<file path="src/rtl/apes_acq_seq.sv">
// rtl/apes_acq_seq.sv - APES acquisition sequencer: clear, timed collection, per-channel readout, framing.
module apes_acq_seq #(
  parameter int NCH   = 4,
  parameter int CNT_W = 24,
  parameter int TO_W  = 16
) (
  input  logic             clk50,
  input  logic             rst_n,
  input  logic             arm,
  input  logic             mode_cont,
  input  logic             abort,
  input  logic [CNT_W-1:0] coll_len,
  input  logic [NCH-1:0]   ch_mask,
  input  logic             collect_done,
  input  logic [NCH-1:0]   rd_done,
  output logic             cnt_clr,
  output logic             cnt_start,
  output logic [NCH-1:0]   rd_en,
  output logic             busy,
  output logic             frame_done,
  output logic             timeout_err,
  output logic [15:0]      frame_cnt
);

  localparam int CH_W = (NCH > 1) ? $clog2(NCH) : 1;

  typedef enum logic [2:0] {
    S_IDLE, S_CLEAR, S_COLLECT, S_READ, S_NEXT, S_DONE
  } state_t;

  state_t           state, state_nxt;
  logic [CNT_W-1:0] len_q, len_nxt;
  logic [CNT_W-1:0] coll_cnt, coll_cnt_nxt;
  logic [NCH-1:0]   mask_q, mask_nxt;
  logic [TO_W-1:0]  to_cnt, to_cnt_nxt;
  logic [CH_W-1:0]  ch_q, ch_nxt;
  logic             cnt_clr_nxt, cnt_start_nxt, busy_nxt, frame_done_nxt, timeout_err_nxt;
  logic [NCH-1:0]   rd_en_nxt;
  logic [15:0]      frame_cnt_nxt;

  logic             coll_end, rd_hit, to_hit;
  logic             first_found, next_found;
  logic [CH_W-1:0]  first_ch, next_ch;

  // Lowest set mask bit at or above index 'from'; MSB of the result flags a hit.
  function automatic logic [CH_W:0] find_ch(input logic [NCH-1:0] m, input int from);
    logic [CH_W:0] res;
    res = '0;
    for (int i = NCH - 1; i >= 0; i--) begin
      if (m[i] && i >= from) res = {1'b1, CH_W'(i)};
    end
    return res;
  endfunction

  assign coll_end = (coll_cnt == len_q - CNT_W'(1)) || collect_done;
  assign rd_hit   = rd_done[ch_q];
  assign to_hit   = &to_cnt;
  assign {first_found, first_ch} = find_ch(mask_q, 0);
  assign {next_found, next_ch}   = find_ch(mask_q, int'(ch_q) + 1);

  always_ff @(posedge clk50 or negedge rst_n) begin
    if (!rst_n) begin
      state       <= S_IDLE;
      len_q       <= CNT_W'(1);
      coll_cnt    <= '0;
      mask_q      <= '0;
      to_cnt      <= '0;
      ch_q        <= '0;
      cnt_clr     <= 1'b0;
      cnt_start   <= 1'b0;
      rd_en       <= '0;
      busy        <= 1'b0;
      frame_done  <= 1'b0;
      timeout_err <= 1'b0;
      frame_cnt   <= '0;
    end else begin
      state       <= state_nxt;
      len_q       <= len_nxt;
      coll_cnt    <= coll_cnt_nxt;
      mask_q      <= mask_nxt;
      to_cnt      <= to_cnt_nxt;
      ch_q        <= ch_nxt;
      cnt_clr     <= cnt_clr_nxt;
      cnt_start   <= cnt_start_nxt;
      rd_en       <= rd_en_nxt;
      busy        <= busy_nxt;
      frame_done  <= frame_done_nxt;
      timeout_err <= timeout_err_nxt;
      frame_cnt   <= frame_cnt_nxt;
    end
  end

  always_comb begin
    state_nxt = state;
    if (state != S_IDLE && abort) begin
      state_nxt = S_IDLE;
    end else begin
      case (state)
        S_IDLE:    if (arm) state_nxt = S_CLEAR;
        S_CLEAR:   state_nxt = S_COLLECT;
        S_COLLECT: if (coll_end) state_nxt = first_found ? S_READ : S_DONE;
        S_READ:    if (rd_hit || to_hit) state_nxt = S_NEXT;
        S_NEXT:    state_nxt = next_found ? S_READ : S_DONE;
        S_DONE:    state_nxt = mode_cont ? S_CLEAR : S_IDLE;
        default:   state_nxt = S_IDLE;
      endcase
    end
  end

  always_comb begin
    len_nxt         = len_q;
    coll_cnt_nxt    = coll_cnt;
    mask_nxt        = mask_q;
    to_cnt_nxt      = to_cnt;
    ch_nxt          = ch_q;
    cnt_clr_nxt     = 1'b0;
    cnt_start_nxt   = cnt_start;
    rd_en_nxt       = rd_en;
    timeout_err_nxt = timeout_err;
    busy_nxt        = (state_nxt != S_IDLE);
    frame_done_nxt  = (state_nxt == S_DONE);
    frame_cnt_nxt   = (state_nxt == S_DONE) ? frame_cnt + 16'd1 : frame_cnt;
    if (state != S_IDLE && abort) begin
      cnt_start_nxt = 1'b0;
      rd_en_nxt     = '0;
      cnt_clr_nxt   = 1'b1;
    end else if ((state == S_IDLE && arm) || (state == S_DONE && mode_cont)) begin
      cnt_clr_nxt     = 1'b1;
      len_nxt         = (coll_len == '0) ? CNT_W'(1) : coll_len;
      mask_nxt        = ch_mask;
      timeout_err_nxt = 1'b0;
    end else begin
      case (state)
        S_CLEAR: begin
          cnt_start_nxt = 1'b1;
          coll_cnt_nxt  = '0;
        end
        S_COLLECT: begin
          if (coll_end) begin
            cnt_start_nxt = 1'b0;
            if (first_found) begin
              rd_en_nxt           = '0;
              rd_en_nxt[first_ch] = 1'b1;
              ch_nxt              = first_ch;
              to_cnt_nxt          = TO_W'(1);
            end
          end else begin
            coll_cnt_nxt = coll_cnt + CNT_W'(1);
          end
        end
        S_READ: begin
          // to_cnt counts enabled cycles from 1, so a readout lasts at most all-ones cycles.
          if (rd_hit) begin
            rd_en_nxt = '0;
          end else if (to_hit) begin
            rd_en_nxt       = '0;
            timeout_err_nxt = 1'b1;
          end else begin
            to_cnt_nxt = to_cnt + TO_W'(1);
          end
        end
        S_NEXT: begin
          if (next_found) begin
            rd_en_nxt          = '0;
            rd_en_nxt[next_ch] = 1'b1;
            ch_nxt             = next_ch;
            to_cnt_nxt         = TO_W'(1);
          end
        end
        default: ;
      endcase
    end
  end

endmodule

</file>
<file path="config.mk">
export PLATFORM = ihp-sg13g2
export DESIGN_NAME = apes_acq_seq
export DESIGN_NICKNAME = d
export VERILOG_FILES = /design/src/rtl/apes_acq_seq.sv
export SDC_FILE = /design/constraint.sdc
export NUM_CORES = 1
export LEC_CHECK = 0
export BUFFER_PORTS_ARGS = -buffer_cell sg13g2_buf_1
export CORE_ASPECT_RATIO = 1.5
export CORE_MARGIN = 20
export CORE_UTILIZATION = 54
export DETAILED_ROUTE_END_ITERATION = 10
export PLACE_DENSITY = 0.76
export SLEW_MARGIN = 30
export SYNTH_ARGS = -nofsm -noshare
export SYNTH_HDL_FRONTEND = slang
export SYNTH_SLANG_ARGS = --single-unit
</file>
<file path="constraint.sdc">
create_clock -name clk50 -period 4.7 [get_ports clk50]
set_input_delay 0.94 -clock clk50 [delete_from_list [all_inputs] [get_ports clk50]]
set_output_delay 0.94 -clock clk50 [all_outputs]
set_load 0.01 [all_outputs]
</file>
# Word level (Yosys, flattened, before mapping)
# Index checks and enable logic that the tools add are counted.
[totals]
output_inout_bits = 25
elab_cells = 132
in_bits = 38
reg_bits = 98
[op_classes]
n_mux = 53
reduce_logical = 31
bitwise = 2
eq_ne = 19
n_lt_le_gt_ge = 9
addsub = 5
[op_table]
columns = ["operator", "count"]
rows = [
  ["2-to-1 mux 16 bit", 5],
  ["2-to-1 mux 24 bit", 2],
  ["case mux 16 bit (3 select lines)", 1],
  ["case mux 24 bit (2 select lines)", 1],
  ["2-to-1 mux 3 bit", 14],
  ["adder 16 x 1 -> 16 bit (second input constant)", 2],
  ["2-to-1 mux 4 bit", 7],
  ["adder 24 x 1 -> 24 bit (second input constant)", 1],
  ["equality test 24 bit", 1],
  ["logical NOT 24 bit", 1],
  ["subtractor 24 x 1 -> 24 bit (second input constant)", 1],
  ["case mux 3 bit (6 select lines)", 1],
  ["AND reduction 16 bit", 1],
  ["inequality test 2 bit (second input constant)", 7],
  ["2-to-1 mux 1 bit", 13],
  ["case mux 4 bit (3 select lines)", 1],
  ["AND reduction 6 bit", 2],
  ["nonzero test 3 bit", 4],
  ["equality test 3 bit (second input constant)", 3],
  ["logical AND 1 bit", 9],
  ["less-than comparator 2 x 3 -> 1 bit (second input constant)", 3],
  ["inequality test 3 bit (second input constant)", 3],
  ["AND reduction 4 bit", 2],
  ["AND reduction 8 bit", 1],
  ["20 further kinds", 33],
]

# Longest topological paths before layout
# Gate-level depths: netlist (run 1).
[depth]
ltp_word = 15
depth_mapped = 14

# Worst setup path after synthesis (run 1)
# No wires, ideal clock.
[synth_timing]
kind = "reg2reg"
startpoint = "reg len_q[4]"
endpoint = "reg ch_q[1]"
period_less_slack_ns = 2.030
stages_incl_launch_ff = 14
t_arrival_ns = 1.907
setup_time_ns = 0.122
t_required_ns = 4.578
path_slack_ns = 2.670
n_path_buf = 4
path_cell_list = "dfrbpq_1 buf_8 or4_1 buf_4 or4_1 or3_1 a221oi_1 and4_1 and4_1 buf_8 nor3_2 buf_4 nor3_2 mux2_1"
[synth_between]
elab_chain_cells = 5
[synth_rtl]
columns = ["element", "line_no", "source"]
rows = [
  ["start: declaration", "32", "logic [CNT_W-1:0] len_q, len_nxt;"],
  ["start signal: assignment", "78", "len_q <= len_nxt;"],
  ["subtractor 24 x 1 -> 24 bit", "55", "assign coll_end = (coll_cnt == len_q - CNT_W'(1)) || collect_done;"],
  ["equality test 24 bit", "55", ""],
  ["logical OR 1 bit", "55", ""],
  ["inequality test 2 bit (no source line)", "-", ""],
  ["AND reduction 6 bit (no source line)", "-", ""],
  ["end signal: assignment", "82", "ch_q <= ch_nxt;"],
  ["end: declaration", "36", "logic [CH_W-1:0] ch_q, ch_nxt;"],
]
# Every way passes these cells.
# A chain may end at the register's enable or synchronous reset.

# Worst setup path after layout (run 1)
[layout_timing]
startpoint = "reg len_q[5]"
endpoint = "reg frame_cnt[3]"
[layout_between]
elab_chain_cells = 7
[layout_rtl]
columns = ["element", "line_no", "source"]
rows = [
  ["subtractor 24 x 1 -> 24 bit", "55", ""],
  ["equality test 24 bit", "55", ""],
  ["logical OR 1 bit", "55", ""],
  ["2-to-1 mux 3 bit", "101", "S_COLLECT: if (coll_end) state_nxt = first_found ? S_READ : S_DONE;"],
  ["case mux 3 bit (6 select lines)", "98", "case (state)"],
  ["2-to-1 mux 3 bit", "95", "if (state != S_IDLE && abort) begin"],
  ["equality test 3 bit", "122", "frame_cnt_nxt = (state_nxt == S_DONE) ? frame_cnt + 16'd1 : frame_cnt;"],
  ["end signal: assignment", "89", "frame_cnt <= frame_cnt_nxt;"],
  ["end: declaration", "22", "output logic [15:0] frame_cnt"],
]
# Every way passes these cells.

==> results.cfg, run 1 <==
[grt]
overflow = 0
grt_pass1_vias = 5101
grt_pass1_wl_um = 33700
grt_start_max_net_pins = 17
track_usage_pct = 8.78
antenna_found_initial = 0

[clock_tree]
cts.sinks = 98
tritoncts = done
cts_resized = 0
clkTransAtPathRegs_ns = 0.03
cts_buffers = 17
cts_root_buffer = buf_8
clk_latency_ns = 0.30
holdBufCountCts = 0
postCtsSetupRepairBufs = 0
htree_levels = 4
clock_path_buffers = 2

[sta]
final_hold_viol_count = 0
fin_crit_sh_pct = 54.4
rsz0062_at_grt = false
drv_slew = 0
fmax_mhz = 391
whs_ns = 0.275
setup_violations = 0
worstMarginPinSlew_ns = 0.488
slew_headroom_pct = 80.5
finalWorstSetupSlack_ns = 2.14
finalSetupTns_ns = 0
period_needed_ns = 2.56
drv_fanout = 1
fin_skew_ns = 0.00627

[route]
wl_metal2_um = 12200
wire_per_inst_um = 27.3
wirelength_um = 21400
first_pass_iters = 4
route.detailed.drc = 0
routed.top_layer = Metal4
route.metal4.wl_um = 1330
via_count = 5370
viasPerCell = 6.86
ant_nets = 0
drtIter0Drc = 370
wl_metal3_um = 7840

[placement]
io_buffers = 62
globalplace.congestion = 0.519
hpwl_um = 16800
place_ws_ns = 2.19

[power]
p_leak_uw = 0.546
power_uw = 3140
cellPowerDensity_nw_per_um2 = 260
vdd_drop_max_v = 0.00293

[run_status]
violations = fanout limit
status = complete, but fails checks

[layout]
nets = 809
diodes = 0
syn_to_final_growth_pct = 9.81
seq_area_um2 = 4800
fill_cells = 1023
multi_input_area_um2 = 5410
final_util_pct = 61.0
drive_gt1_share_pct = 4.21

[critical_path]
path_cells = buf_1 -> or4_1 -> or4_1 -> or3_1 -> a221oi_1 -> and4_1 -> and4_1 -> a221oi_1 -> buf_1 -> buf_1 -> nor4_1 -> xor2_1
cp_slowest_cell = or4_1
max_stage_delay_ns = 0.31
cp.arrival_ns = 2.73
worstSetupPathType = flop to flop
path_buf_inv = 3
crit_top_cell = buf_1
cp-end-kind = flop
cp_max_fo = 8
startpoint_type = flop
cp.required_ns = 4.87
crit_family = simple AND/OR/NAND/NOR gates

[floorplan]
ios = 63
row_count = 45
dieArea_um2 = 33600
coreArea_um2 = 19800
start_util_pct = 55.5
fp.dieW_um = 156
nWellTaps = 0
die-height_um = 215

[logic_synthesis]
synth_comb_area_leader = simple AND/OR/NAND/NOR gates
synth_cells = 696
synth_compound_area_share_pct = 11.4
synth.avg_cell_area_um2 = 15.8
synth_seq_cells = 98
yosysSeqAreaShare_pct = 43.8
synth_flop_cell = dfrbpq_1
synth_xor_xnor_area_share_pct = 5.29
yosys_warnings = 1
yosysUniqueCellTypes = 33
synth.area.mux_share_pct = 6.14
netlist_area_um2 = 11000
syn_nets = 734
yosys.area_share.simple_pct = 26.4

[worst_hold_path]
hold_path.class = flop to flop

[run]
drv_cap = 0
-- stage by stage --
step | instances | area [µm²]
6_report | 783 | 12000
5_1_grt | 783 | 12000
4_1_cts | 783 | 12000
3_5_place_dp | 752 | 11200
3_3_place_gp | 752 | 11200
2_1_floorplan | 696 | 11000
-- sequential cells by signal, indices dropped and copies added (netlist names) --
register and count:
busy 1, ch_q 2, cnt_clr 1, cnt_start 1, coll_cnt 24, frame_cnt 16, frame_done 1, len_q 24
mask_q 4, rd_en 4, state 3, timeout_err 1, to_cnt 16
-- power by group --
| group | total, µW | switching (µW) | internal (µW) |
|---|---|---|---|
| clock | 774 | 255 | 518 |
| sequential | 1610 | 172 | 1430 |
| combinational | 756 | 429 | 327 |
| total | 3140 | 856 | 2280 |
-- metal layers --
metal	GRT usage (%)	up-vias
Metal4	0.465	0
Metal3	10.9	215
Metal1	-	2666
Metal2	25.5	2489
Metal5	0	-
-- worst reg2reg max path: stages, from the launching register on --
cell,delay (ns)
dfrbpq_1,0.17
buf_1,0.14
or4_1,0.31
or4_1,0.28
or3_1,0.17
a221oi_1,0.14
and4_1,0.20
and4_1,0.15
a221oi_1,0.16
buf_1,0.20
buf_1,0.17
nor4_1,0.21
xor2_1,0.14
-- placed cells by master, fill, tap and decap left out, drive strengths merged, types with 4 or more instances in the layout --
cell / instances
nor2: 51
nor2b: 10
inv: 58
nand2b: 15
nor3: 34
xor2: 20
and3: 10
or4: 7
or2: 10
or3: 14
nand3: 24
mux2: 35
buf: 124
and4: 7
nand3b: 9
a22oi: 14
o21ai: 54
a221oi: 6
and2: 26
a21oi: 50
nand2: 46
nor4: 23
a21o: 4
xnor2: 20
nand4: 13
dfrbpq: 98
-- Yosys cell counts (13+ instances only) --
master / number / area [µm²]
nand3_1: 24 / 218
nand2_1: 46 / 334
nand4_1: 13 / 142
nor2_1: 51 / 370
a21oi_1: 46 / 417
o21ai_1: 54 / 490
inv_1: 44 / 240
nand2b_1: 15 / 136
mux2_1: 35 / 635
or3_1: 14 / 178
and2_1: 26 / 236
xor2_1: 20 / 290
dfrbpq_1: 98 / 4800
buf_1: 31 / 225
nor4_1: 20 / 218
nor3_1: 25 / 227
a22oi_1: 14 / 152
xnor2_1: 20 / 290
-- cell type report --
class                      count  share of cell area (%)
timing repair buffer         107                    6.45
clock buffer                  17                    6.22
clock inverter                14                   0.633
sequential                    98                    39.8
inverter                      44                    1.99
multi-input combinational    503                    44.9
-- path summary, 6_finish.rpt --
path	start	to	slack (ns)	cells past startpoint
max	len_q[5]$_DFFE_PN0P_	frame_cnt[3]$_DFFE_PN0P_	2.14	12
min	frame_cnt[15]$_DFFE_PN0P_	frame_cnt[15]$_DFFE_PN0P_	0.27	1
max reg2reg	len_q[5]$_DFFE_PN0P_	frame_cnt[3]$_DFFE_PN0P_	2.14	12
min reg2reg	frame_cnt[15]$_DFFE_PN0P_	frame_cnt[15]$_DFFE_PN0P_	0.27	1
max in group asynchronous	rst_n	len_q[16]$_DFFE_PN0P_	2.82	5
min in group asynchronous	rst_n	frame_cnt[0]$_DFFE_PN0P_	0.93	1
-- kinds of logic after synthesis --
kind of cell / count (synthesis)
AO/OA/AOI/OAI: 128
flip-flops: 98
XOR/XNOR: 40
AND/OR/NAND/NOR: 299
buffers and inverters: 95
multiplexers: 36
No activity file was read; power rests on OpenSTA's default activity.
==> run 2: changes to the inputs <==
- PLACE_DENSITY: 0.76 -> 0.79
- clock period: 4.7 -> 2.3 ns (I/O delays scaled with it)
==> run 2 against run 1 <==
Effect of this change:
- worst setup slack got worse by 2.0 ns
- core utilization increased by 1.3 points
- clock-buffer cell count unchanged
- total power up 110%
- sequential share of layout area fell by 0.85 points
- sequential power up 100%
- the flow still finishes with violations (fanout limit)
- via count is 4.1% higher
- wire length increased by 3.9%
- fmax up 17%
- clock skew rose by 0.014 ns
==> results.cfg, run 2 (synthesis gave the netlist of run 1 again) <==
[route]
wirelength_um = 22200
viasPerCell = 6.93
route.detailed.drc = 0
first_pass_iters = 5
drtIter0Drc = 346
via_count = 5588
wire_per_inst_um = 27.5
route.metal4.wl_um = 1850
ant_nets = 0
wl_metal2_um = 12200
wl_metal3_um = 8050

[layout]
design_area_um2 = 12300
drive_gt1_share_pct = 6.58
final_cell_mix = buf_1 (117), dfrbpq_1 (98), inv_1 (58)
nets = 832
stdcell_count = 806
diodes = 0
largestRegisters = coll_cnt: 24 flops, len_q: 24 flops
syn_to_final_growth_pct = 12.2
final_common_cell = buf_1

[worst_hold_path]
hp-start = frame_cnt[14]$_DFFE_PN0P_
hold_path.class = flop to flop

[placement]
place_ws_ns = -0.00240
hpwl_um = 17400
numPlacedInstances = 763
globalplace.congestion = 0.556
io_buffers = 62
place_area_um2 = 11300

[critical_path]
cp-end-kind = flop
max_stage_delay_ns = 0.28
cp.arrival_ns = 2.34
cp.required_ns = 2.47
startpoint = len_q[4]$_DFFE_PN0P_
reg2reg_from = len_q[4]$_DFFE_PN0P_
path_cells = or4_1 -> or4_1 -> or3_1 -> a221oi_1 -> and4_1 -> and4_1 -> a221oi_1 -> buf_2 -> nor4_1 -> xor2_1
startpoint_type = flop
cp_slowest_cell = or4_1
worstSetupPathType = flop to flop
cp_max_fo = 7

[sta]
setup_violations = 0
worstMarginPinSlew_ns = 0.350
fin_skew_ns = 0.0202
fmax_mhz = 459
slew_headroom_pct = 86.0
fin_crit_sh_pct = 94.7
drv_fanout = 1
finalWorstSetupSlack_ns = 0.121
period_needed_ns = 2.18
drv_slew = 0
final_hold_viol_count = 0
finalSetupTns_ns = 0

[power]
cellPowerDensity_nw_per_um2 = 528
p_leak_uw = 0.538
switching_share_pct = 27.5
p_int_uw = 4710
seqPwrFrac_pct = 50.5
clock_power_share_pct = 24.3
pwr-share-comb_pct = 25.2
vdd_drop_max_v = 0.00568
p_switching_uw = 1790
power_uw = 6500

[run_status]
violations = fanout limit
status = complete, but fails checks

[floorplan]
coreArea_um2 = 19800
die-height_um = 215
ios = 63
dieArea_um2 = 33600
start_util_pct = 55.5
fp.dieW_um = 156
nWellTaps = 0
row_count = 45

[clock_tree]
htree_levels = 4
cts_root_buffer = buf_8
clock_path_buffers = 2
holdBufCountCts = 0
clkTransAtPathRegs_ns = 0.03
tritoncts = done
cts.sinks = 98
cts_buffers = 17
clk_latency_ns = 0.31

[grt]
overflow = 0
track_usage_pct = 8.96
antenna_found_initial = 0
grt_pass1_vias = 5110
grt_start_max_net_pins = 17
grt_pass1_wl_um = 34100

[run]
drv_cap = 0
-- run 2: cell count changes in the layout (fill, tap and decap cells not counted), sizes merged --
cell	before	now
buf	124	147
-- run 2: final cells by class --
type	count	area (µm²)
multi-input combinational	503	5460
fill	992	7450
timing repair buffer	130	983
sequential	98	4800
inverter	44	240
clock buffer	17	749
clock inverter	14	76.2
-- run 2: path summary, 6_finish.rpt --
| kind | endpoint | slack, ns | cells past startpoint |
|---|---|---|---|
| max | frame_cnt[3]$_DFFE_PN0P_ | 0.12 | 10 |
| min | frame_cnt[14]$_DFFE_PN0P_ | 0.28 | 1 |
| max reg2reg | frame_cnt[3]$_DFFE_PN0P_ | 0.12 | 10 |
| min reg2reg | frame_cnt[14]$_DFFE_PN0P_ | 0.28 | 1 |
| max in group asynchronous | frame_cnt[2]$_DFFE_PN0P_ | 1.16 | 4 |
| min in group asynchronous | busy$_DFF_PN0_ | 0.49 | 1 |
-- run 2: per-stage QoR --
stage                     hold slack [ns]  utilization (%)
after floorplan                     0.270                -
after global placement              0.266             57.3
after detailed placement            0.280             57.3
after CTS                           0.288             61.6
after global routing                0.290             62.3
final                               0.283             62.3
-- run 2: power by group through the flow --
stage	Sequential [µW]	Clock (µW)	Combinational [µW]
6_report	3280	1580	1640
5_1_grt	3320	1680	1780
4_1_cts	3270	1600	1590
3_5_place_dp	3290	0	1570
3_3_place_gp	3270	0	1500
2_1_floorplan	3120	0	1340
-- run 2: per-layer routing --
metal	track usage, %	part of all wire, %	vias up
Metal3	11.0	36	286
Metal5	0	0.16	-
Metal1	-	-	2712
Metal4	0.657	8.3	3
Metal2	26.0	55	2587
-- run 2: critical path: cells and delay by family, from the launching register on --
family / cells / cell delay (ns)
AO/OA/AOI/OAI: 2 / 0.29
buffers and inverters: 1 / 0.16
XOR/XNOR: 1 / 0.15
flip-flops: 1 / 0.24
AND/OR/NAND/NOR: 6 / 1.19
-- run 2: timing repair --
action                                  4_1_cts  5_1_grt
setup buffers                                 0       12
pin swaps                                     0        8
endpoints found under the setup margin        3       57
resized for setup                             2       10
==> run 3: changes to the inputs <==
- MAX_ROUTING_LAYER: unset -> Metal4
==> run 3 against run 2 <==
Effect of this change:
- the flow still finishes with violations (fanout limit)
- non-clock buffer count shrank 1
- sequential power is essentially flat
- hold slack gained 0.0010 ns
- combinational power is essentially flat
- clock-buffer cell count is the same
- wire length is the same
==> results.cfg, run 3 (synthesis gave the netlist of run 1 again) <==
[critical_path]
cp.required_ns = 2.47
worstSetupPathType = flop to flop
startpoint_type = flop
cp_max_fo = 7
cp-end-kind = flop
cp.arrival_ns = 2.33

[layout]
seq_area_um2 = 4800
diodes = 0
final_cell_mix = buf_1 (117), dfrbpq_1 (97), inv_1 (58)
final_util_pct = 62.3
final_common_cell = buf_1
drive_gt1_share_pct = 6.58
nets = 831
multi_input_area_um2 = 5460
fill_cells = 993
stdcell_count = 805
largestRegisters = coll_cnt: 24 flops, len_q: 24 flops
syn_to_final_growth_pct = 12.1

[grt]
overflow = 0
grt_pass1_vias = 5120
antenna_found_initial = 0
track_usage_pct = 12.4
grt_start_max_net_pins = 17
grt_pass1_wl_um = 34200

[worst_hold_path]
hold_path.class = flop to flop

[route]
ant_nets = 0
wirelength_um = 22200
first_pass_iters = 5
wire_per_inst_um = 27.6
drtIter0Drc = 331
route.detailed.drc = 0
viasPerCell = 6.88
via_count = 5535

[run_status]
status = complete, but fails checks
violations = fanout limit

[power]
p_leak_uw = 0.538
clock_power_share_pct = 24.3
p_int_uw = 4700
pwr-share-comb_pct = 25.1
power_uw = 6490
cellPowerDensity_nw_per_um2 = 528
switching_share_pct = 27.5
vdd_drop_max_v = 0.00569
p_switching_uw = 1790
seqPwrFrac_pct = 50.6

[sta]
setup_violations = 0
final_hold_viol_count = 0
drv_slew = 0
fmax_mhz = 462
fin_crit_sh_pct = 94.1
whs_ns = 0.284
drv_fanout = 1
fin_skew_ns = 0.0177
worstMarginPinSlew_ns = 0.349
finalWorstSetupSlack_ns = 0.136
period_needed_ns = 2.16
slew_headroom_pct = 86.1

[floorplan]
dieArea_um2 = 33600
coreArea_um2 = 19800
row_count = 45
start_util_pct = 55.5
ios = 63
fp.dieW_um = 156
die-height_um = 215
nWellTaps = 0

[clock_tree]
tritoncts = done
clkTransAtPathRegs_ns = 0.03
htree_levels = 4
clock_path_buffers = 2
cts_root_buffer = buf_8
cts_buffers = 17
cts.sinks = 98
clk_latency_ns = 0.30

[placement]
place_ws_ns = -0.00240
numPlacedInstances = 763
hpwl_um = 17400
io_buffers = 62
globalplace.congestion = 0.694

[run]
drv_cap = 0
## run 3: cell count changes in the layout (fill, tap and decap cells not counted)
cell / previous run / this run
dfrbpq_2: 0 / 1
buf_2: 10 / 9
dfrbpq_1: 98 / 97
## run 3: what timing repair did
action                                  CTS  global route
setup buffers                             0            11
cloned                                    0             0
hold buffers                              0             0
resized for setup                         2            10
endpoints found under the setup margin    3            57
pin swaps                                 0             8
## run 3: worst max-delay path, cell delays in order (launching register included)
cell	delay (ns)
dfrbpq_1	0.24
or4_1	0.28
or4_1	0.21
or3_1	0.16
a221oi_1	0.13
and4_1	0.20
and4_1	0.15
a221oi_1	0.16
buf_2	0.16
nor4_1	0.19
xor2_1	0.15
## run 3: power groups by stage
| stage | combinational, µW | clock (µW) | sequential [µW] |
|---|---|---|---|
| final | 1630 | 1580 | 3280 |
| after CTS | 1590 | 1600 | 3270 |
| after floorplan | 1340 | 0 | 3120 |
| after global placement | 1500 | 0 | 3270 |
| after detailed placement | 1570 | 0 | 3290 |
| after global routing | 1780 | 1680 | 3330 |
## run 3: layout make-up
cell class | count | share of cell area [%]
sequential | 98 | 39.0
timing repair buffer | 129 | 7.92
clock buffer | 17 | 6.09
inverter | 44 | 1.95
multi-input combinational | 503 | 44.4
clock inverter | 14 | 0.619
## run 3: worst paths after layout
check                                     startpoint                   endpoint  slack [ns]  cells past startpoint
max                             len_q[4]$_DFFE_PN0P_   frame_cnt[3]$_DFFE_PN0P_        0.14                     10
min                        frame_cnt[14]$_DFFE_PN0P_  frame_cnt[14]$_DFFE_PN0P_        0.28                      1
max reg2reg                     len_q[4]$_DFFE_PN0P_   frame_cnt[3]$_DFFE_PN0P_        0.14                     10
min reg2reg                frame_cnt[14]$_DFFE_PN0P_  frame_cnt[14]$_DFFE_PN0P_        0.28                      1
max in group asynchronous                      rst_n   frame_cnt[2]$_DFFE_PN0P_        1.16                      4
min in group asynchronous                      rst_n             busy$_DFF_PN0_        0.49                      1
## run 3: metrics by stage
stage,setup TNS (ns),area (µm²)
6_report,0,12300
5_1_grt,-0.0451,12300
4_1_cts,0,12200
3_5_place_dp,-0.00240,11300
3_3_place_gp,0,11300
2_1_floorplan,0,11000
## run 3: routing by layer
layer / up-vias / GRT usage, % / routed length (µm)
Metal1: 2702 / - / -
Metal2: 2589 / 26.1 / 12500
Metal3: 244 / 11.0 / 8080
Metal4: 0 / 0.657 / 1600
Metal5: - / - / 0
